Note: the PDK is modified. The flow below ran on ASAP7 with modified .lib files, in which the cells' delays, pin capacitances and power were randomly rescaled. The results are therefore not those of the original ASAP7. The other PDK files (.lef, .gds, wire RC) are unchanged.

## src/rtl/rr_merge_arb_pkg.sv

```systemverilog
// Native IOb bus geometry (shared interconnect macros) and the arbiter state type.
// The macros are guarded so a project-wide interconnect header can supply them instead.
`ifndef IOB_INTERCONNECT_VH
`define IOB_INTERCONNECT_VH
`define VALID_W 1
`define ADDR_W 32
`define DATA_W 32
`define STRB_W 4
`define READY_W 1
`define REQ_W (`VALID_W+`ADDR_W+`DATA_W+`STRB_W)
`define RESP_W (`DATA_W+`READY_W)
`define REQ(I) ((I)+1)*`REQ_W-1 -: `REQ_W
`define RESP(I) ((I)+1)*`RESP_W-1 -: `RESP_W
`define VALID_BIT (`REQ_W-1)
`define READY_BIT 0
`endif

package rr_merge_arb_pkg;

    localparam int REQ_W     = `REQ_W;
    localparam int RESP_W    = `RESP_W;
    localparam int VALID_POS = `VALID_BIT;
    localparam int READY_POS = `READY_BIT;

    typedef enum logic {
        IDLE = 1'b0,
        BUSY = 1'b1
    } state_t;

    // Absolute bit position of master i's valid flag in the concatenated request bus.
    function automatic int valid_pos(input int i);
        return i * REQ_W + VALID_POS;
    endfunction

endpackage

```

## src/rtl/rr_merge_arb_if.sv

```systemverilog
// Bundle of the master-side and slave-side IOb buses plus arbiter status.
interface rr_merge_arb_if #(
    parameter int N_MASTERS = 2
);
    localparam int P_MASTERS = $clog2(N_MASTERS);

    logic [N_MASTERS*`REQ_W-1:0]  m_req;
    logic [N_MASTERS*`RESP_W-1:0] m_resp;
    logic [`REQ_W-1:0]            s_req;
    logic [`RESP_W-1:0]           s_resp;
    logic [P_MASTERS-1:0]         grant;
    logic                         busy;

    // Arbiter side
    modport slave (
        input  m_req, s_resp,
        output m_resp, s_req, grant, busy
    );

    // Environment side: masters plus the shared slave
    modport master (
        output m_req, s_resp,
        input  m_resp, s_req, grant, busy
    );
endinterface

```

## src/rtl/rr_pick.sv

```systemverilog
// Rotating-priority encoder: first set bit of req scanning last+1, last+2, ... mod N_MASTERS.
module rr_pick #(
    parameter int N_MASTERS = 2,
    localparam int P_MASTERS = $clog2(N_MASTERS)
) (
    input  logic [N_MASTERS-1:0] req,
    input  logic [P_MASTERS-1:0] last,
    output logic                 found,
    output logic [P_MASTERS-1:0] idx
);

    // NOTE: every output gets a default before the loop, otherwise the
    // "nothing requested" path would infer latches on found and idx.
    always_comb begin
        found = 1'b0;
        idx   = '0;
        // Modulo keeps non-power-of-2 counts from ever producing an index >= N_MASTERS.
        for (int k = 1; k <= N_MASTERS; k++) begin
            if (!found && req[(int'(last) + k) % N_MASTERS]) begin
                found = 1'b1;
                idx   = P_MASTERS'((int'(last) + k) % N_MASTERS);
            end
        end
    end

endmodule

```

## src/rtl/rr_merge_arb.sv

```systemverilog
// Round-robin merge of N_MASTERS IOb masters onto one shared slave; the grant is held
// for a whole transaction and released on slave ready or master abort.
module rr_merge_arb
    import rr_merge_arb_pkg::*;
#(
    parameter int N_MASTERS = 2
) (
    input logic         clk,
    input logic         rst_n,
    rr_merge_arb_if.slave bus
);

    localparam int P_MASTERS = $clog2(N_MASTERS);

    state_t                 state_q, state_d;
    logic [P_MASTERS-1:0]   grant_q, grant_d;
    logic [P_MASTERS-1:0]   last_q, last_d;
    logic [N_MASTERS-1:0]   valid_vec;
    logic                   pick_found;
    logic [P_MASTERS-1:0]   pick_idx;
    logic [RESP_W-1:0]      slave_resp;

    for (genvar i = 0; i < N_MASTERS; i++) begin : g_valid
        assign valid_vec[i] = bus.m_req[valid_pos(i)];
    end

    assign slave_resp = bus.s_resp;

    rr_pick #(.N_MASTERS(N_MASTERS)) u_pick (
        .req   (valid_vec),
        .last  (last_q),
        .found (pick_found),
        .idx   (pick_idx)
    );

    // NOTE: state registers use non-blocking assignments so every flop samples
    // pre-edge values regardless of process evaluation order.
    always_ff @(posedge clk or negedge rst_n) begin
        if (!rst_n) begin
            state_q <= IDLE;
            grant_q <= '0;
            last_q  <= P_MASTERS'(N_MASTERS - 1);
        end else begin
            state_q <= state_d;
            grant_q <= grant_d;
            last_q  <= last_d;
        end
    end

    // Valid only reaches the grant register through the pick, so grant stays registered.
    always_comb begin
        state_d = state_q;
        grant_d = grant_q;
        last_d  = last_q;
        case (state_q)
            IDLE: begin
                if (pick_found) begin
                    grant_d = pick_idx;
                    last_d  = pick_idx;
                    state_d = BUSY;
                end
            end
            BUSY: begin
                // Completion or abort both release; the pointer already moved at grant time.
                if (slave_resp[READY_POS] || !valid_vec[grant_q]) begin
                    state_d = IDLE;
                end
            end
            default: state_d = IDLE;
        endcase
    end

    always_comb begin
        bus.s_req  = '0;
        bus.m_resp = '0;
        if (state_q == BUSY) begin
            bus.s_req                          = bus.m_req[`REQ(int'(grant_q))];
            bus.m_resp[`RESP(int'(grant_q))]   = slave_resp;
        end
    end

    assign bus.grant = grant_q;
    assign bus.busy  = (state_q == BUSY);

    a_grant_range : assert property (@(posedge clk) disable iff (!rst_n)
        int'(grant_q) < N_MASTERS && int'(last_q) < N_MASTERS);

endmodule
```

## src/flat_wrapper.sv

```systemverilog
// flat-port wrapper written by rule: the top's interface ports become plain ports
module rr_merge_arb_flat import rr_merge_arb_pkg::*;
#(
    parameter int N_MASTERS = 2
)
  (clk, rst_n, bus_m_req, bus_s_resp, bus_m_resp, bus_s_req, bus_grant, bus_busy);
  rr_merge_arb_if #(.N_MASTERS(N_MASTERS)) bus_i ();
  input logic clk;
  input logic rst_n;
  input wire logic [$bits(bus_i.m_req)-1:0] bus_m_req;
  input wire logic [$bits(bus_i.s_resp)-1:0] bus_s_resp;
  output wire logic [$bits(bus_i.m_resp)-1:0] bus_m_resp;
  output wire logic [$bits(bus_i.s_req)-1:0] bus_s_req;
  output wire logic [$bits(bus_i.grant)-1:0] bus_grant;
  output wire logic [$bits(bus_i.busy)-1:0] bus_busy;
  assign bus_i.m_req = bus_m_req;
  assign bus_i.s_resp = bus_s_resp;
  assign bus_m_resp = bus_i.m_resp;
  assign bus_s_req = bus_i.s_req;
  assign bus_grant = bus_i.grant;
  assign bus_busy = bus_i.busy;
  rr_merge_arb #(.N_MASTERS(N_MASTERS)) u_core (.clk(clk), .rst_n(rst_n), .bus(bus_i));
endmodule
```

## config.mk

```make
export PLATFORM = asap7
export DESIGN_NAME = rr_merge_arb_flat
export DESIGN_NICKNAME = d
export VERILOG_FILES = /design/src/rtl/rr_merge_arb_pkg.sv /design/src/rtl/rr_merge_arb_if.sv /design/src/rtl/rr_pick.sv /design/src/rtl/rr_merge_arb.sv /design/src/flat_wrapper.sv
export SDC_FILE = /design/constraint.sdc
export NUM_CORES = 1
export LEC_CHECK = 0
export BUFFER_PORTS_ARGS = -buffer_cell BUFx2_ASAP7_75t_R
export CAP_MARGIN = 0
export CELL_PAD_IN_SITES_DETAIL_PLACEMENT = 0
export CELL_PAD_IN_SITES_GLOBAL_PLACEMENT = 1
export CORE_MARGIN = 3
export CORE_UTILIZATION = 22
export CORNER = TC
export CTS_CLUSTER_DIAMETER = 10
export DETAILED_ROUTE_END_ITERATION = 12
export GPL_TIMING_DRIVEN = 0
export PLACE_DENSITY = 0.95
export SLEW_MARGIN = 20
export SYNTH_ARGS = -nofsm -noshare
export SYNTH_HDL_FRONTEND = slang
export SYNTH_SLANG_ARGS = --single-unit
export TC_NLDM_LIB_FILES = /design/modified/asap7sc7p5t_AO_RVT_TT_nldm_211120.lib /design/modified/asap7sc7p5t_INVBUF_RVT_TT_nldm_220122.lib /design/modified/asap7sc7p5t_OA_RVT_TT_nldm_211120.lib /design/modified/asap7sc7p5t_SIMPLE_RVT_TT_nldm_211120.lib /design/modified/asap7sc7p5t_SEQ_RVT_TT_nldm_220123.lib
```

## constraint.sdc

```tcl
# times in ps, capacitances in fF
create_clock -name clk -period 310 [get_ports clk]
set_clock_uncertainty 5 [all_clocks]
set_input_delay 15.5 -clock clk [delete_from_list [all_inputs] [get_ports clk]]
set_output_delay 15.5 -clock clk [all_outputs]
set_load 10 [all_outputs]
```

## asap7_excerpts/config.mk

```make
# From asap7/config.mk (excerpt)
# The design's config.mk overrides what is set with ?=.
export DONT_USE_CELLS          = *x1p*_ASAP7* *xp*_ASAP7*
export DONT_USE_CELLS          += SDF* ICG*
export IO_PLACER_H             ?= M4
export IO_PLACER_V             ?= M5
export MIN_ROUTING_LAYER       ?= M2
export MIN_CLK_ROUTING_LAYER   ?= M4
export MAX_ROUTING_LAYER       ?= M7
```

## asap7_excerpts/tech.lef

```lef
# From asap7/lef/asap7_tech_1x_201209.lef (excerpt)
LAYER M1
  TYPE ROUTING ;
  DIRECTION VERTICAL ;
  PITCH 0.036 ;
  WIDTH 0.018 ;
END M1
LAYER M2
  TYPE ROUTING ;
  DIRECTION HORIZONTAL ;
  WIDTH 0.018 ;
  PITCH 0.045 0.036 ;
END M2
LAYER M3
  TYPE ROUTING ;
  DIRECTION VERTICAL ;
  PITCH 0.036 ;
  WIDTH 0.018 ;
END M3
LAYER M4
  TYPE ROUTING ;
  DIRECTION HORIZONTAL ;
  PITCH 0.048 ;
  WIDTH 0.024 ;
END M4
LAYER M5
  TYPE ROUTING ;
  DIRECTION VERTICAL ;
  PITCH 0.048 ;
  WIDTH 0.024 ;
END M5
LAYER M6
  TYPE ROUTING ;
  DIRECTION HORIZONTAL ;
  PITCH 0.064 ;
  WIDTH 0.032 ;
END M6
LAYER M7
  TYPE ROUTING ;
  DIRECTION VERTICAL ;
  PITCH 0.064 ;
  WIDTH 0.032 ;
  TYPE ROUTING ;
  DIRECTION VERTICAL ;
END M7
# From asap7/lef/asap7sc7p5t_28_R_1x_220121a.lef (excerpt)
SITE asap7sc7p5t
  CLASS CORE ;
  SIZE 0.054 BY 0.270 ;
END asap7sc7p5t
```

## asap7_excerpts/setRC.tcl

```tcl
# From asap7/setRC.tcl (excerpt)
# Resistance in kohm and capacitance in fF, per um of wire. Final timing uses extracted values instead.
set_layer_rc -layer M2 -resistance 4.62311E-02 -capacitance 1.84542E-01
set_layer_rc -layer M3 -resistance 3.63251E-02 -capacitance 1.53955E-01
set_layer_rc -layer M4 -resistance 2.03083E-02 -capacitance 1.89434E-01
set_layer_rc -layer M5 -resistance 1.93005E-02 -capacitance 1.71593E-01
set_layer_rc -layer M6 -resistance 1.18619E-02 -capacitance 1.76146E-01
set_layer_rc -layer M7 -resistance 1.25311E-02 -capacitance 1.47030E-01
set_wire_rc -signal -resistance 3.23151E-02 -capacitance 1.73323E-01
set_wire_rc -clock -resistance 5.13971E-02 -capacitance 1.44549E-01
```

## asap7_excerpts/modified/cells.lib

```liberty
/* Modified .lib (not the original ASAP7 values) */
/* An excerpt, not the whole library; the values are the modified ones that the flow read. Cells:
   for some kinds of gate, the type with the most instances after synthesis of run 1. It also covers
   part of the worst setup path after layout of run 1. Delay tables are given for some arcs of that
   path, cut to the rows and columns near its slews and loads. Further tables are examples, with
   their first few index points only. Units and nominal conditions, the same in each file, are given
   once. Other cells, attributes and tables are omitted. */
/* /design/modified/asap7sc7p5t_AO_RVT_TT_nldm_211120.lib (modified) */
library (asap7sc7p5t_AO_RVT_TT_nldm_211120) {
  delay_model : table_lookup;
  capacitive_load_unit (1,ff);
  leakage_power_unit : "1pW";
  time_unit : "1ps";
  voltage_unit : "1V";
  nom_voltage : 0.7;
  lu_table_template (delay_template_7x7_x1) {
    variable_1 : input_net_transition;
    variable_2 : total_output_net_capacitance;
  }
  power_lut_template (power_template_7x7_x1) {
    variable_1 : input_transition_time;
    variable_2 : total_output_net_capacitance;
  }
  cell (AO21x1_ASAP7_75t_R) {
    area : 0.08748;
    leakage_power () {
      value : 72.7998;
    }
    pin (Y) {
      direction : output;
      function : "(A1 * A2) + (B)";
      timing () {
        related_pin : "A1";
        timing_sense : positive_unate;
        timing_type : combinational;
        cell_rise (delay_template_7x7_x1) {
          index_1 ("5, 10, 20");
          index_2 ("0.72, 1.44");
          values ( \
            "19.3528, 23.1512", \
            "20.6387, 24.4353", \
            "23.0008, 26.8014" \
          );
        }
      }
      internal_power () {
        related_pin : "B";
        when : "(!A1 * !A2)";
        rise_power (power_template_7x7_x1) {
          index_1 ("5, 10, 20");
          index_2 ("0.72, 1.44");
          values ( \
            "0.101072, 0.105126", \
            "0.096912, 0.100737", \
            "0.092836, 0.0960597" \
          );
        }
      }
    }
    pin (A1) {
      direction : input;
      capacitance : 0.722832;
    }
    pin (A2) {
      direction : input;
      capacitance : 0.741026;
    }
    pin (B) {
      direction : input;
      capacitance : 0.741958;
    }
  }
}
/* /design/modified/asap7sc7p5t_INVBUF_RVT_TT_nldm_220122.lib (modified) */
library (asap7sc7p5t_INVBUF_RVT_TT_nldm_211120) {
  lu_table_template (delay_template_7x7_x1) {
    variable_1 : input_net_transition;
    variable_2 : total_output_net_capacitance;
  }
  power_lut_template (power_template_7x7_x1) {
    variable_1 : input_transition_time;
    variable_2 : total_output_net_capacitance;
  }
  cell (BUFx2_ASAP7_75t_R) {
    area : 0.0729;
    leakage_power () {
      value : 77.7628;
    }
    pin (Y) {
      direction : output;
      function : "A";
      timing () {
        related_pin : "A";
        timing_sense : positive_unate;
        timing_type : combinational;
        cell_rise (delay_template_7x7_x1) {
          index_1 ("5, 10, 20, 40");
          index_2 ("5.76, 11.52");
          values ( \
            "23.0911, 33.1626", \
            "24.6914, 34.7029", \
            "27.4355, 37.4447", \
            "32.2969, 42.3489" \
          );
        }
      }
      internal_power () {
        related_pin : "A";
        rise_power (power_template_7x7_x1) {
          index_1 ("5, 10, 20");
          index_2 ("1.44, 2.88");
          values ( \
            "0.246786, 0.258588", \
            "0.24161, 0.252432", \
            "0.230837, 0.237745" \
          );
        }
      }
    }
    pin (A) {
      direction : input;
      capacitance : 0.667849;
    }
  }
  cell (BUFx3_ASAP7_75t_R) {
    area : 0.08748;
    pin (Y) {
      direction : output;
      function : "A";
      timing () {
        related_pin : "A";
        timing_sense : positive_unate;
        timing_type : combinational;
        cell_rise (delay_template_7x7_x1) {
          index_1 ("20, 40, 80");
          index_2 ("5.76, 11.52");
          values ( \
            "23.4561, 30.2422", \
            "28.1267, 34.9984", \
            "34.4155, 41.2925" \
          );
        }
      }
    }
    pin (A) {
      direction : input;
      capacitance : 0.786987;
    }
  }
  cell (INVx1_ASAP7_75t_R) {
    area : 0.04374;
    leakage_power () {
      value : 28.6489;
    }
    pin (Y) {
      direction : output;
      function : "!A";
    }
    pin (A) {
      direction : input;
      capacitance : 0.706718;
    }
  }
  cell (INVx3_ASAP7_75t_R) {
    area : 0.0729;
    pin (Y) {
      direction : output;
      function : "!A";
      timing () {
        related_pin : "A";
        timing_sense : negative_unate;
        timing_type : combinational;
        cell_rise (delay_template_7x7_x1) {
          index_1 ("20, 40, 80, 160");
          index_2 ("5.76, 11.52, 23.04");
          values ( \
            "21.1927, 30.6096, 49.5185", \
            "28.7735, 40.0535, 59.0628", \
            "39.0723, 54.7418, 77.6982", \
            "53.3207, 74.979, 107.036" \
          );
        }
      }
    }
    pin (A) {
      direction : input;
      capacitance : 2.01422;
    }
  }
}
/* /design/modified/asap7sc7p5t_OA_RVT_TT_nldm_211120.lib (modified) */
library (asap7sc7p5t_OA_RVT_TT_nldm_211120) {
  lu_table_template (delay_template_7x7_x1) {
    variable_1 : input_net_transition;
    variable_2 : total_output_net_capacitance;
  }
  cell (OA21x2_ASAP7_75t_R) {
    area : 0.10206;
    leakage_power () {
      value : 112.028;
    }
    pin (Y) {
      direction : output;
      function : "(A1 * B) + (A2 * B)";
      timing () {
        related_pin : "A1";
        timing_sense : positive_unate;
        timing_type : combinational;
        cell_rise (delay_template_7x7_x1) {
          index_1 ("5, 10");
          index_2 ("1.44, 2.88, 5.76");
          values ( \
            "25.4522, 29.9024, 37.6263", \
            "27.2874, 31.7345, 39.4489" \
          );
        }
      }
    }
    pin (A1) {
      direction : input;
      capacitance : 0.704449;
    }
    pin (A2) {
      direction : input;
      capacitance : 0.742812;
    }
    pin (B) {
      direction : input;
      capacitance : 0.727271;
    }
  }
}
/* /design/modified/asap7sc7p5t_SIMPLE_RVT_TT_nldm_211120.lib (modified) */
library (asap7sc7p5t_SIMPLE_RVT_TT_nldm_211120) {
  lu_table_template (delay_template_7x7_x1) {
    variable_1 : input_net_transition;
    variable_2 : total_output_net_capacitance;
  }
  power_lut_template (power_template_7x7_x1) {
    variable_1 : input_transition_time;
    variable_2 : total_output_net_capacitance;
  }
  cell (AND2x2_ASAP7_75t_R) {
    area : 0.08748;
    leakage_power () {
      value : 95.863;
    }
    pin (Y) {
      direction : output;
      function : "(A * B)";
      timing () {
        related_pin : "A";
        timing_sense : positive_unate;
        timing_type : combinational;
        cell_rise (delay_template_7x7_x1) {
          index_1 ("20, 40");
          index_2 ("1.44, 2.88, 5.76");
          values ( \
            "22.2488, 25.7058, 31.7484", \
            "25.9283, 29.4431, 35.5764" \
          );
        }
      }
      internal_power () {
        related_pin : "B";
        rise_power (power_template_7x7_x1) {
          index_1 ("5, 10");
          index_2 ("1.44, 2.88, 5.76");
          values ( \
            "0.224124, 0.234271, 0.24466", \
            "0.219795, 0.22983, 0.240458" \
          );
        }
      }
    }
    pin (A) {
      direction : input;
      capacitance : 0.657323;
    }
    pin (B) {
      direction : input;
      capacitance : 0.715798;
    }
  }
  cell (NAND2x1_ASAP7_75t_R) {
    area : 0.08748;
    leakage_power () {
      value : 72.076;
    }
    pin (Y) {
      direction : output;
      function : "(!A) + (!B)";
      timing () {
        related_pin : "A";
        timing_sense : negative_unate;
        timing_type : combinational;
        cell_rise (delay_template_7x7_x1) {
          index_1 ("5, 10, 20");
          index_2 ("0.72, 1.44, 2.88");
          values ( \
            "8.82053, 11.3401, 16.2544", \
            "10.2786, 12.8809, 17.7788", \
            "13.3881, 15.9413, 20.8999" \
          );
        }
      }
    }
    pin (A) {
      direction : input;
      capacitance : 1.03969;
    }
    pin (B) {
      direction : input;
      capacitance : 1.03985;
    }
  }
  cell (TIEHIx1_ASAP7_75t_R) {
    area : 0.04374;
    leakage_power () {
      value : 0.552405;
    }
    pin (H) {
      direction : output;
      function : "1";
    }
  }
}
/* /design/modified/asap7sc7p5t_SEQ_RVT_TT_nldm_220123.lib (modified) */
library (asap7sc7p5t_SEQ_RVT_TT_nldm_220123) {
  lu_table_template (delay_template_7x7) {
    variable_1 : input_net_transition;
    variable_2 : total_output_net_capacitance;
  }
  cell (DFFASRHQNx1_ASAP7_75t_R) {
    area : 0.37908;
    leakage_power () {
      value : 230.844;
    }
    pin (QN) {
      direction : output;
      function : "IQN";
      timing () {
        related_pin : "CLK";
        timing_sense : non_unate;
        timing_type : rising_edge;
        cell_fall (delay_template_7x7) {
          index_1 ("5, 10");
          index_2 ("5.76, 11.52, 23.04");
          values ( \
            "65.3227, 82.8306, 114.24", \
            "66.7233, 84.2351, 115.641" \
          );
        }
      }
    }
    pin (CLK) {
      direction : input;
      capacitance : 0.55085;
    }
    pin (D) {
      direction : input;
      capacitance : 0.668398;
    }
    pin (RESETN) {
      direction : input;
      capacitance : 0.88035;
    }
    pin (SETN) {
      direction : input;
      capacitance : 1.28455;
    }
    ff (IQN,IQNN) {
      clear : "!SETN";
      clocked_on : "CLK";
      next_state : "!D";
      preset : "!RESETN";
    }
  }
}
```

(results with the modified .lib)
Use of the excerpt's cells after synthesis of run 1.
Cells by type: AND2x2 (count 138, area 12.072 sq um); AO21x1 (count 70, area 6.124 sq um); BUFx2 (count 24, area 1.750 sq um); BUFx3 (count 4, area 0.350 sq um); DFFASRHQNx1 (count 3, area 1.137 sq um); INVx1 (count 3, area 0.131 sq um); OA21x2 (count 2, area 0.204 sq um); NAND2x1 (count 2, area 0.175 sq um); INVx3 (count 2, area 0.146 sq um); TIEHIx1 (count 1, area 0.044 sq um); types not in the excerpt (5) (count 77, area 7.319 sq um); total (count 326, area 29.452 sq um).

Worst setup path after layout of run 1, arc by arc. Extracted parasitics: loads include the wires, and delays are computed at the effective capacitance, not at the whole load.

Path type: reg-to-output. Clock arrival at the launching flip-flop: 38.8 ps.

Arcs: DFFASRHQNx1 (pins CLK->QN, transitions rise->fall, wire delay to the input 0.0 ps, input slew 9.2 ps, load 6.25 fF, arc delay 67.8 ps, output arrival 106.6 ps); INVx3 (pins A->Y, transitions fall->rise, wire delay to the input 0.3 ps, input slew 49.7 ps, load 8.50 fF, arc delay 36.7 ps, output arrival 143.7 ps); BUFx3 (pins A->Y, transitions rise->rise, wire delay to the input 0.5 ps, input slew 46.8 ps, load 10.57 fF, arc delay 34.2 ps, output arrival 178.4 ps); BUFx2 (pins A->Y, transitions rise->rise, wire delay to the input 1.3 ps, input slew 32.9 ps, load 8.13 fF, arc delay 34.0 ps, output arrival 213.8 ps); AND2x2 (pins A->Y, transitions rise->rise, wire delay to the input 1.7 ps, input slew 36.6 ps, load 1.02 fF, arc delay 24.2 ps, output arrival 239.7 ps); BUFx2 (pins A->Y, transitions rise->rise, wire delay to the input 0.1 ps, input slew 10.0 ps, load 10.47 fF, arc delay 31.9 ps, output arrival 271.8 ps).

Data arrival time: 273.5 ps. Data required time: 289.5 ps. Slack: 16.0 ps.

(results with the modified .lib)
==> results of run 1 <==
-- metrics by stage --
| step | cell area [sq um] | total power (W) |
|---|---|---|
| after floorplan | 29.54 | 0.001119 |
| after global placement | 54.46 | 0.001430 |
| after detailed placement | 54.46 | 0.001436 |
| after CTS | 55.05 | 0.001475 |
| after global routing | 55.05 | 0.001506 |
| final | 55.05 | 0.001461 |
-- cell families (layout without fill, tap and decap cells) --
kind of cell,count (synthesis),in the layout,share of synthesized area (%)
DFF,3,3,3.861
AOI/OAI and AO/OA,75,75,22.77
buffers and inverters,41,357,12.03
and+or+nand+nor,206,206,61.19
other,1,3,0.1485
-- report_power, final --
| group | switching (W) | internal, W | total [W] |
|---|---|---|---|
| clock | 0.00000718 | 0.0000289 | 0.0000360 |
| combinational | 0.000833 | 0.000556 | 0.00139 |
| sequential | 0.00000963 | 0.0000258 | 0.0000354 |
-- state kept, by name, summed over array words and instances, names as in the netlist --
name	flops
u_core.bus.busy	1
u_core.bus.grant	1
u_core.last_q	1
-- critical path, delay by kind of cell (launching register included) --
kind / cells / cell delay, ps
flip-flops: 1 / 68
AND/OR/NAND/NOR: 1 / 24
buffers and inverters: 4 / 137
-- routing by layer --
| metal | share of wire (%) | routed length, um | track usage, % | vias to the layer above |
|---|---|---|---|---|
| M7 | 0 | 0 | 0 | - |
| M6 | 0 | 0 | 0 | 0 |
| M5 | 15 | 303 | 5.962 | 2 |
| M4 | 26 | 533 | 9.345 | 178 |
| M3 | 32 | 663 | 11.26 | 445 |
| M2 | 27 | 546 | 11.41 | 1919 |
| M1 | - | - | - | 1712 |
-- final cells by class --
| class | instances | share of cell area (%) |
|---|---|---|
| Multi-Input combinational cell | 281 | 44.92 |
| Timing Repair Buffer | 312 | 41.31 |
| Buffer | 36 | 5.932 |
| Inverter | 5 | 0.5032 |
| Sequential cell | 3 | 2.066 |
| Tap cell | 82 | 4.343 |
| Clock buffer | 4 | 0.6886 |
| Tie cell | 3 | 0.2383 |
-- worst paths after layout --
path,endpoint,startpoint,cells past startpoint
setup / recovery,bus_s_req[56],u_core.bus.busy,5
hold / removal,u_core.last_q,bus_m_req[137],3
setup reg to reg,u_core.bus.busy,u_core.bus.grant,4
hold reg to reg,u_core.last_q,u_core.last_q,2
max in group asynchronous,u_core.last_q,rst_n,4
min in group asynchronous,u_core.bus.grant,rst_n,4
-- placed cells by master (no fill, tap or decap) --
cell / n
BUFx6f_ASAP7_75t_R: 8
OAI21x1_ASAP7_75t_R: 1
AO32x1_ASAP7_75t_R: 1
NAND2x1_ASAP7_75t_R: 2
BUFx2_ASAP7_75t_R: 337
AND3x1_ASAP7_75t_R: 66
BUFx4_ASAP7_75t_R: 3
AO21x1_ASAP7_75t_R: 70
INVx3_ASAP7_75t_R: 2
INVx1_ASAP7_75t_R: 3
OA21x2_ASAP7_75t_R: 2
AND2x2_ASAP7_75t_R: 138
DFFASRHQNx1_ASAP7_75t_R: 3
BUFx3_ASAP7_75t_R: 4
OA22x2_ASAP7_75t_R: 1
TIEHIx1_ASAP7_75t_R: 3
==> metrics.txt, run 1 <==
min-delay worst type input port to flop; final number of setup-violating endpoints 0; Final #Nets 818; portion of synthesized cell area occupied by the leading cell type between 40% and 50%; top cells by instance count after synthesis AND2x2_ASAP7_75t_R (138), AO21x1_ASAP7_75t_R (70), AND3x1_ASAP7_75t_R (66), BUFx2_ASAP7_75t_R (24), BUFx6f_ASAP7_75t_R (8); cell with the most instances on the worst path BUFx2_ASAP7_75t_R; hold buffer count at cts 3; antenna cells 0; max-cap viol count 0; CTS root buffer BUFx4_ASAP7_75t_R; multi-input gate area in the final layout 24.73 sq um; area of all sequential standard cells 1.137 sq um; initial cell density of the core 23.13%; relative slew slack 80.34%; buffers from clock root to sink, at most 2; WS Path Type flop to output port; YS warnings 1; static leakage power 31.82 nW; most used standard cell by instance count after synthesis AND2x2_ASAP7_75t_R; Slew Limit Fails 0; global-route wire length before repair 2743 um; Total Die Area 308.7 sq um; drt first pass iters 4; Antenna Violating Nets Remaining 0; TritonCTS Sinks 3; Placeable Area approximately 130 sq um; Placed Cells approximately 720; delay of the slowest critical-path stage 68 ps; buffers added on ports 309; synth top area cells AND2x2_ASAP7_75t_R (41%), AO21x1_ASAP7_75t_R (21%), AND3x1_ASAP7_75t_R (20%); FF+latch count, synth 3; worst-path maximum fanout 10; total wire length after detailed routing 2046 um; setup slack after placement between 50 and 60 ps; final estimated routing congestion in global placement around 0.59; GRT overflow 0; Clock transition at path regs 9 ps; actual slew at the worst max-slew pin around 63 ps; final worst path period share a little over nine tenths; RSZ-0062 raised after global routing false; die width 17.57 um; number of global-route vias before repair about 4200; setup slack of the critical path after layout 15.99 ps; global routing usage summed across all routing layers 7.444%; total of fill cells in the finished design 703; area growth from synthesis to layout 86.93%; # Post-CTS Setup Buffers 0; number of remaining DRC errors 0; CTS tree done; routed via count roughly 4300; flop-to-flop setup slack 103 ps; async set-reset flop share out of synthesis 100.0%; half-perimeter wire length after detailed placement ~1900 um; Crit path required time approximately 290 ps; status finished clean; slowest stage cell, crit path DFFASRHQNx1_ASAP7_75t_R; series of cell instances along the critical path INVx3 > BUFx3 > BUFx2 > AND2x2 > BUFx2; top-level I/O count 310; critical path capture point type output port; via/cell ratio roughly 5.9; final core utilization between 40% and 50%; top flip-flop cell by instance count after synthesis DFFASRHQNx1_ASAP7_75t_R; number of levels the H-tree was split into 1; peak supply drop around 5700 uV; fraction of layout instances using a drive strength above 1 between 70 and 80%; sequential area share after synthesis 3.861%; FMAX 3.401 GHz; number of placement rows between 40 and 50; pwr dens 26530 nW/um^2; critical path startpoint category flop; post-cts gate resize count 0; post-synth top area cell AND2x2_ASAP7_75t_R; clock insertion delay at the later pin of the skew report between 30 and 40 ps; final-report hold violation count 0; cts bufs inserted 3; Die Y-Extent between 15 and 20 um; Syn Area/Cell 0.09034 sq um; count of mapped cells out of synthesis about 330; minimum hold slack 7.399 ps; minimum clock period between 200 and 300 ps; post-layout instance count excluding filler cells between 700 and 800; detailed router's first-iteration violation count 93; synth unique cells 15; total negative slack 0 ps; largest net degree at the start of global routing 11; area of the mapped netlist 29.45 sq um; WP data arrival 274 ps; mean routed wirelength per cell 2.818 um
(Power assumes the default switching activity.)
==> run 2, diff against run 1 <==
==> constraint.sdc (replaced) <==
# times in ps, capacitances in fF
create_clock -name clk -period 310 [get_ports clk]
set_clock_uncertainty 5 [all_clocks]
set_input_delay 31 -clock clk [delete_from_list [all_inputs] [get_ports clk]]
set_output_delay 31 -clock clk [all_outputs]
set_load 10 [all_outputs]
(results with the modified .lib)
==> run 2 against run 1 <==
  * Maximum frequency decreased by 2.4%
  * Largest power group unchanged
  * Critical endpoint is now bus_s_req[47]
  * Total power increased by 1.0%
  * Via count increased by 0.63%
  * Design area increased by 0.56%
  * Die area unchanged
  * Clock power about the same
  * Wire length about the same
  * Sequential power about the same
==> metrics.txt, run 2 (synthesized netlist as in run 1, its figures left out) <==
status finished clean (unchanged); half-perimeter wire length after detailed placement 1876 um (unchanged); max-cap viol count 0 (unchanged); most used cells in the layout excluding fill and tap cells BUFx2_ASAP7_75t_R (326), AND2x2_ASAP7_75t_R (138), AO21x1_ASAP7_75t_R (70) (was BUFx2_ASAP7_75t_R (337), AND2x2_ASAP7_75t_R (138), AO21x1_ASAP7_75t_R (70)); Die Y-Extent 17.57 um (unchanged); series of cell instances along the critical path INVx3 > BUFx6f > BUFx6f > AO21x1 > AND2x2 > BUFx2 (was INVx3 > BUFx3 > BUFx2 > AND2x2 > BUFx2); total wire length after detailed routing 2044 um (was 2046 um); WP data arrival 265 ps (was 274 ps); peak supply drop 5715 uV (was 5684 uV); minimum clock period 301.3 ps (was 294.0 ps); critical path startpoint category flop (unchanged); pwr dens 26650 nW/um^2 (was 26530 nW/um^2); via/cell ratio 5.891 (was 5.862); initial cell density of the core 23.13% (unchanged); Placeable Area 127.3 sq um (unchanged); CTS root buffer BUFx4_ASAP7_75t_R (unchanged); Placed Cells 719 (unchanged); drt first pass iters 4 (unchanged); final number of setup-violating endpoints 0 (unchanged); final core utilization 43.48% (was 43.24%); actual slew at the worst max-slew pin 62.97 ps (was 62.91 ps); global routing usage summed across all routing layers 7.432% (was 7.444%); number of remaining DRC errors 0 (unchanged); Logic pwr share 95.2% (was 95.1%); GRT overflow 0 (unchanged); number of global-route vias before repair 4248 (was 4247); global-route wire length before repair 2740 um (was 2743 um); detailed router's first-iteration violation count 84 (was 93); slowest stage cell, crit path DFFASRHQNx1_ASAP7_75t_R (unchanged); buffers added on ports 309 (unchanged); Slew Limit Fails 0 (unchanged); Antenna Violating Nets Remaining 0 (unchanged); critical path capture point type output port (unchanged); Total Die Area 308.7 sq um (unchanged); routed via count 4283 (was 4256); Clock transition at path regs 9 ps (about the same); final worst path period share 97.20% (was 94.84%); number of levels the H-tree was split into 1 (unchanged); antenna cells 0 (unchanged); cts bufs inserted 3 (unchanged); top-level I/O count 310 (unchanged); largest net degree at the start of global routing 11 (unchanged); proportion of power drawn by flip-flops and latches 2.4% (about the same); worst-path maximum fanout 10 (unchanged); static leakage power 32.20 nW (was 31.82 nW); RSZ-0062 raised after global routing true (was false); Crit path required time 274 ps (was 290 ps); mean routed wirelength per cell 2.812 um (was 2.818 um); Internal Pwr Total 0.0006236 W (was 0.0006108 W); TritonCTS Sinks 3 (unchanged); final estimated routing congestion in global placement 0.5887 (unchanged); switching share of total power 57.73% (was 58.18%); most common cell after layout, fill and taps aside BUFx2_ASAP7_75t_R (unchanged); post-layout instance count excluding filler cells 727 (was 726); area growth from synthesis to layout 87.97% (was 86.93%); clock insertion delay at the later pin of the skew report 39 ps (about the same); die width 17.57 um (unchanged); CTS tree done (unchanged); delay of the slowest critical-path stage 70 ps (was 68 ps); post-layout total power 0.001475 W (was 0.001461 W); number of placement rows 41 (unchanged); switching pwr 0.0008516 W (was 0.0008498 W); buffers from clock root to sink, at most 2 (unchanged); cell with the most instances on the worst path BUFx6f_ASAP7_75t_R (was BUFx2_ASAP7_75t_R); Final #Nets 819 (was 818); fraction of power consumed by the clock network 2.4% (was 2.5%); min-delay worst type input port to asynchronous set/reset pin (was input port to flop); WS Path Type flop to output port (unchanged); fraction of layout instances using a drive strength above 1 76.90% (was 76.86%); relative slew slack 80.32% (was 80.34%); final-report hold violation count 0 (unchanged); FMAX 3.319 GHz (was 3.401 GHz)
[run 2: per-layer routing]
metal	track usage (%)	wire length (um)
M7	0	0
M6	0	0
M5	5.936	299
M4	9.345	530
M3	11.24	666
M2	11.40	547
[run 2: power by group through the flow]
stage	sequential [W]	clock [W]	combinational, W
final	0.0000355	0.0000360	0.00140
after global routing	0.0000360	0.0000374	0.00145
after CTS	0.0000356	0.0000364	0.00141
after detailed placement	0.0000358	0	0.00140
after global placement	0.0000355	0	0.00139
after floorplan	0.0000345	0	0.00108
[run 2: critical path, delay by kind of cell (launching register included)]
family,cells,cell delay [ps]
AOI/OAI and AO/OA,1,22
buffers and inverters,4,107
DFF,1,70
and+or+nand+nor,1,19
[run 2: through the flow]
step                setup TNS, ps  setup WS [ps]  cell area (sq um)  hold slack, ps
floorplan                       0          57.01              29.54           4.399
global placement                0          40.61              54.46           23.33
detailed placement              0          39.03              54.46           23.55
CTS                             0          4.658              55.13           9.534
global route              -0.4871        -0.2755              55.36           9.741
finish                          0          8.689              55.36           9.645
[run 2: timing repair]
item / in CTS / in global routing
hold endpoints to repair: 3 / 0
setup buffers: 1 / 1
endpoints found under the setup margin: 40 / 11
cloned: 0 / 0
resized for setup: 0 / 10
hold buffers: 2 / 0
[run 2: layout make-up]
cell class | count | area [sq um]
repair buffers | 313 | 23.04
multi-input cells | 281 | 24.73
inverters | 5 | 0.2770
fillers | 699 | 71.97
flip-flops and latches | 3 | 1.137
tie cells | 3 | 0.1312
clock buffers | 4 | 0.3791
plain buffers | 36 | 3.281
well taps | 82 | 2.391
[run 2: worst paths after layout]
kind,startpoint,end,slack (ps),depth (start not counted)
max,u_core.bus.grant,bus_s_req[47],9,6
min,rst_n,u_core.bus.grant,10,3
max reg2reg,u_core.bus.grant,u_core.bus.busy,102,4
min reg2reg,u_core.last_q,u_core.last_q,70,2
max in group asynchronous,rst_n,u_core.last_q,272,3
min in group clk,bus_m_req[137],u_core.last_q,23,3
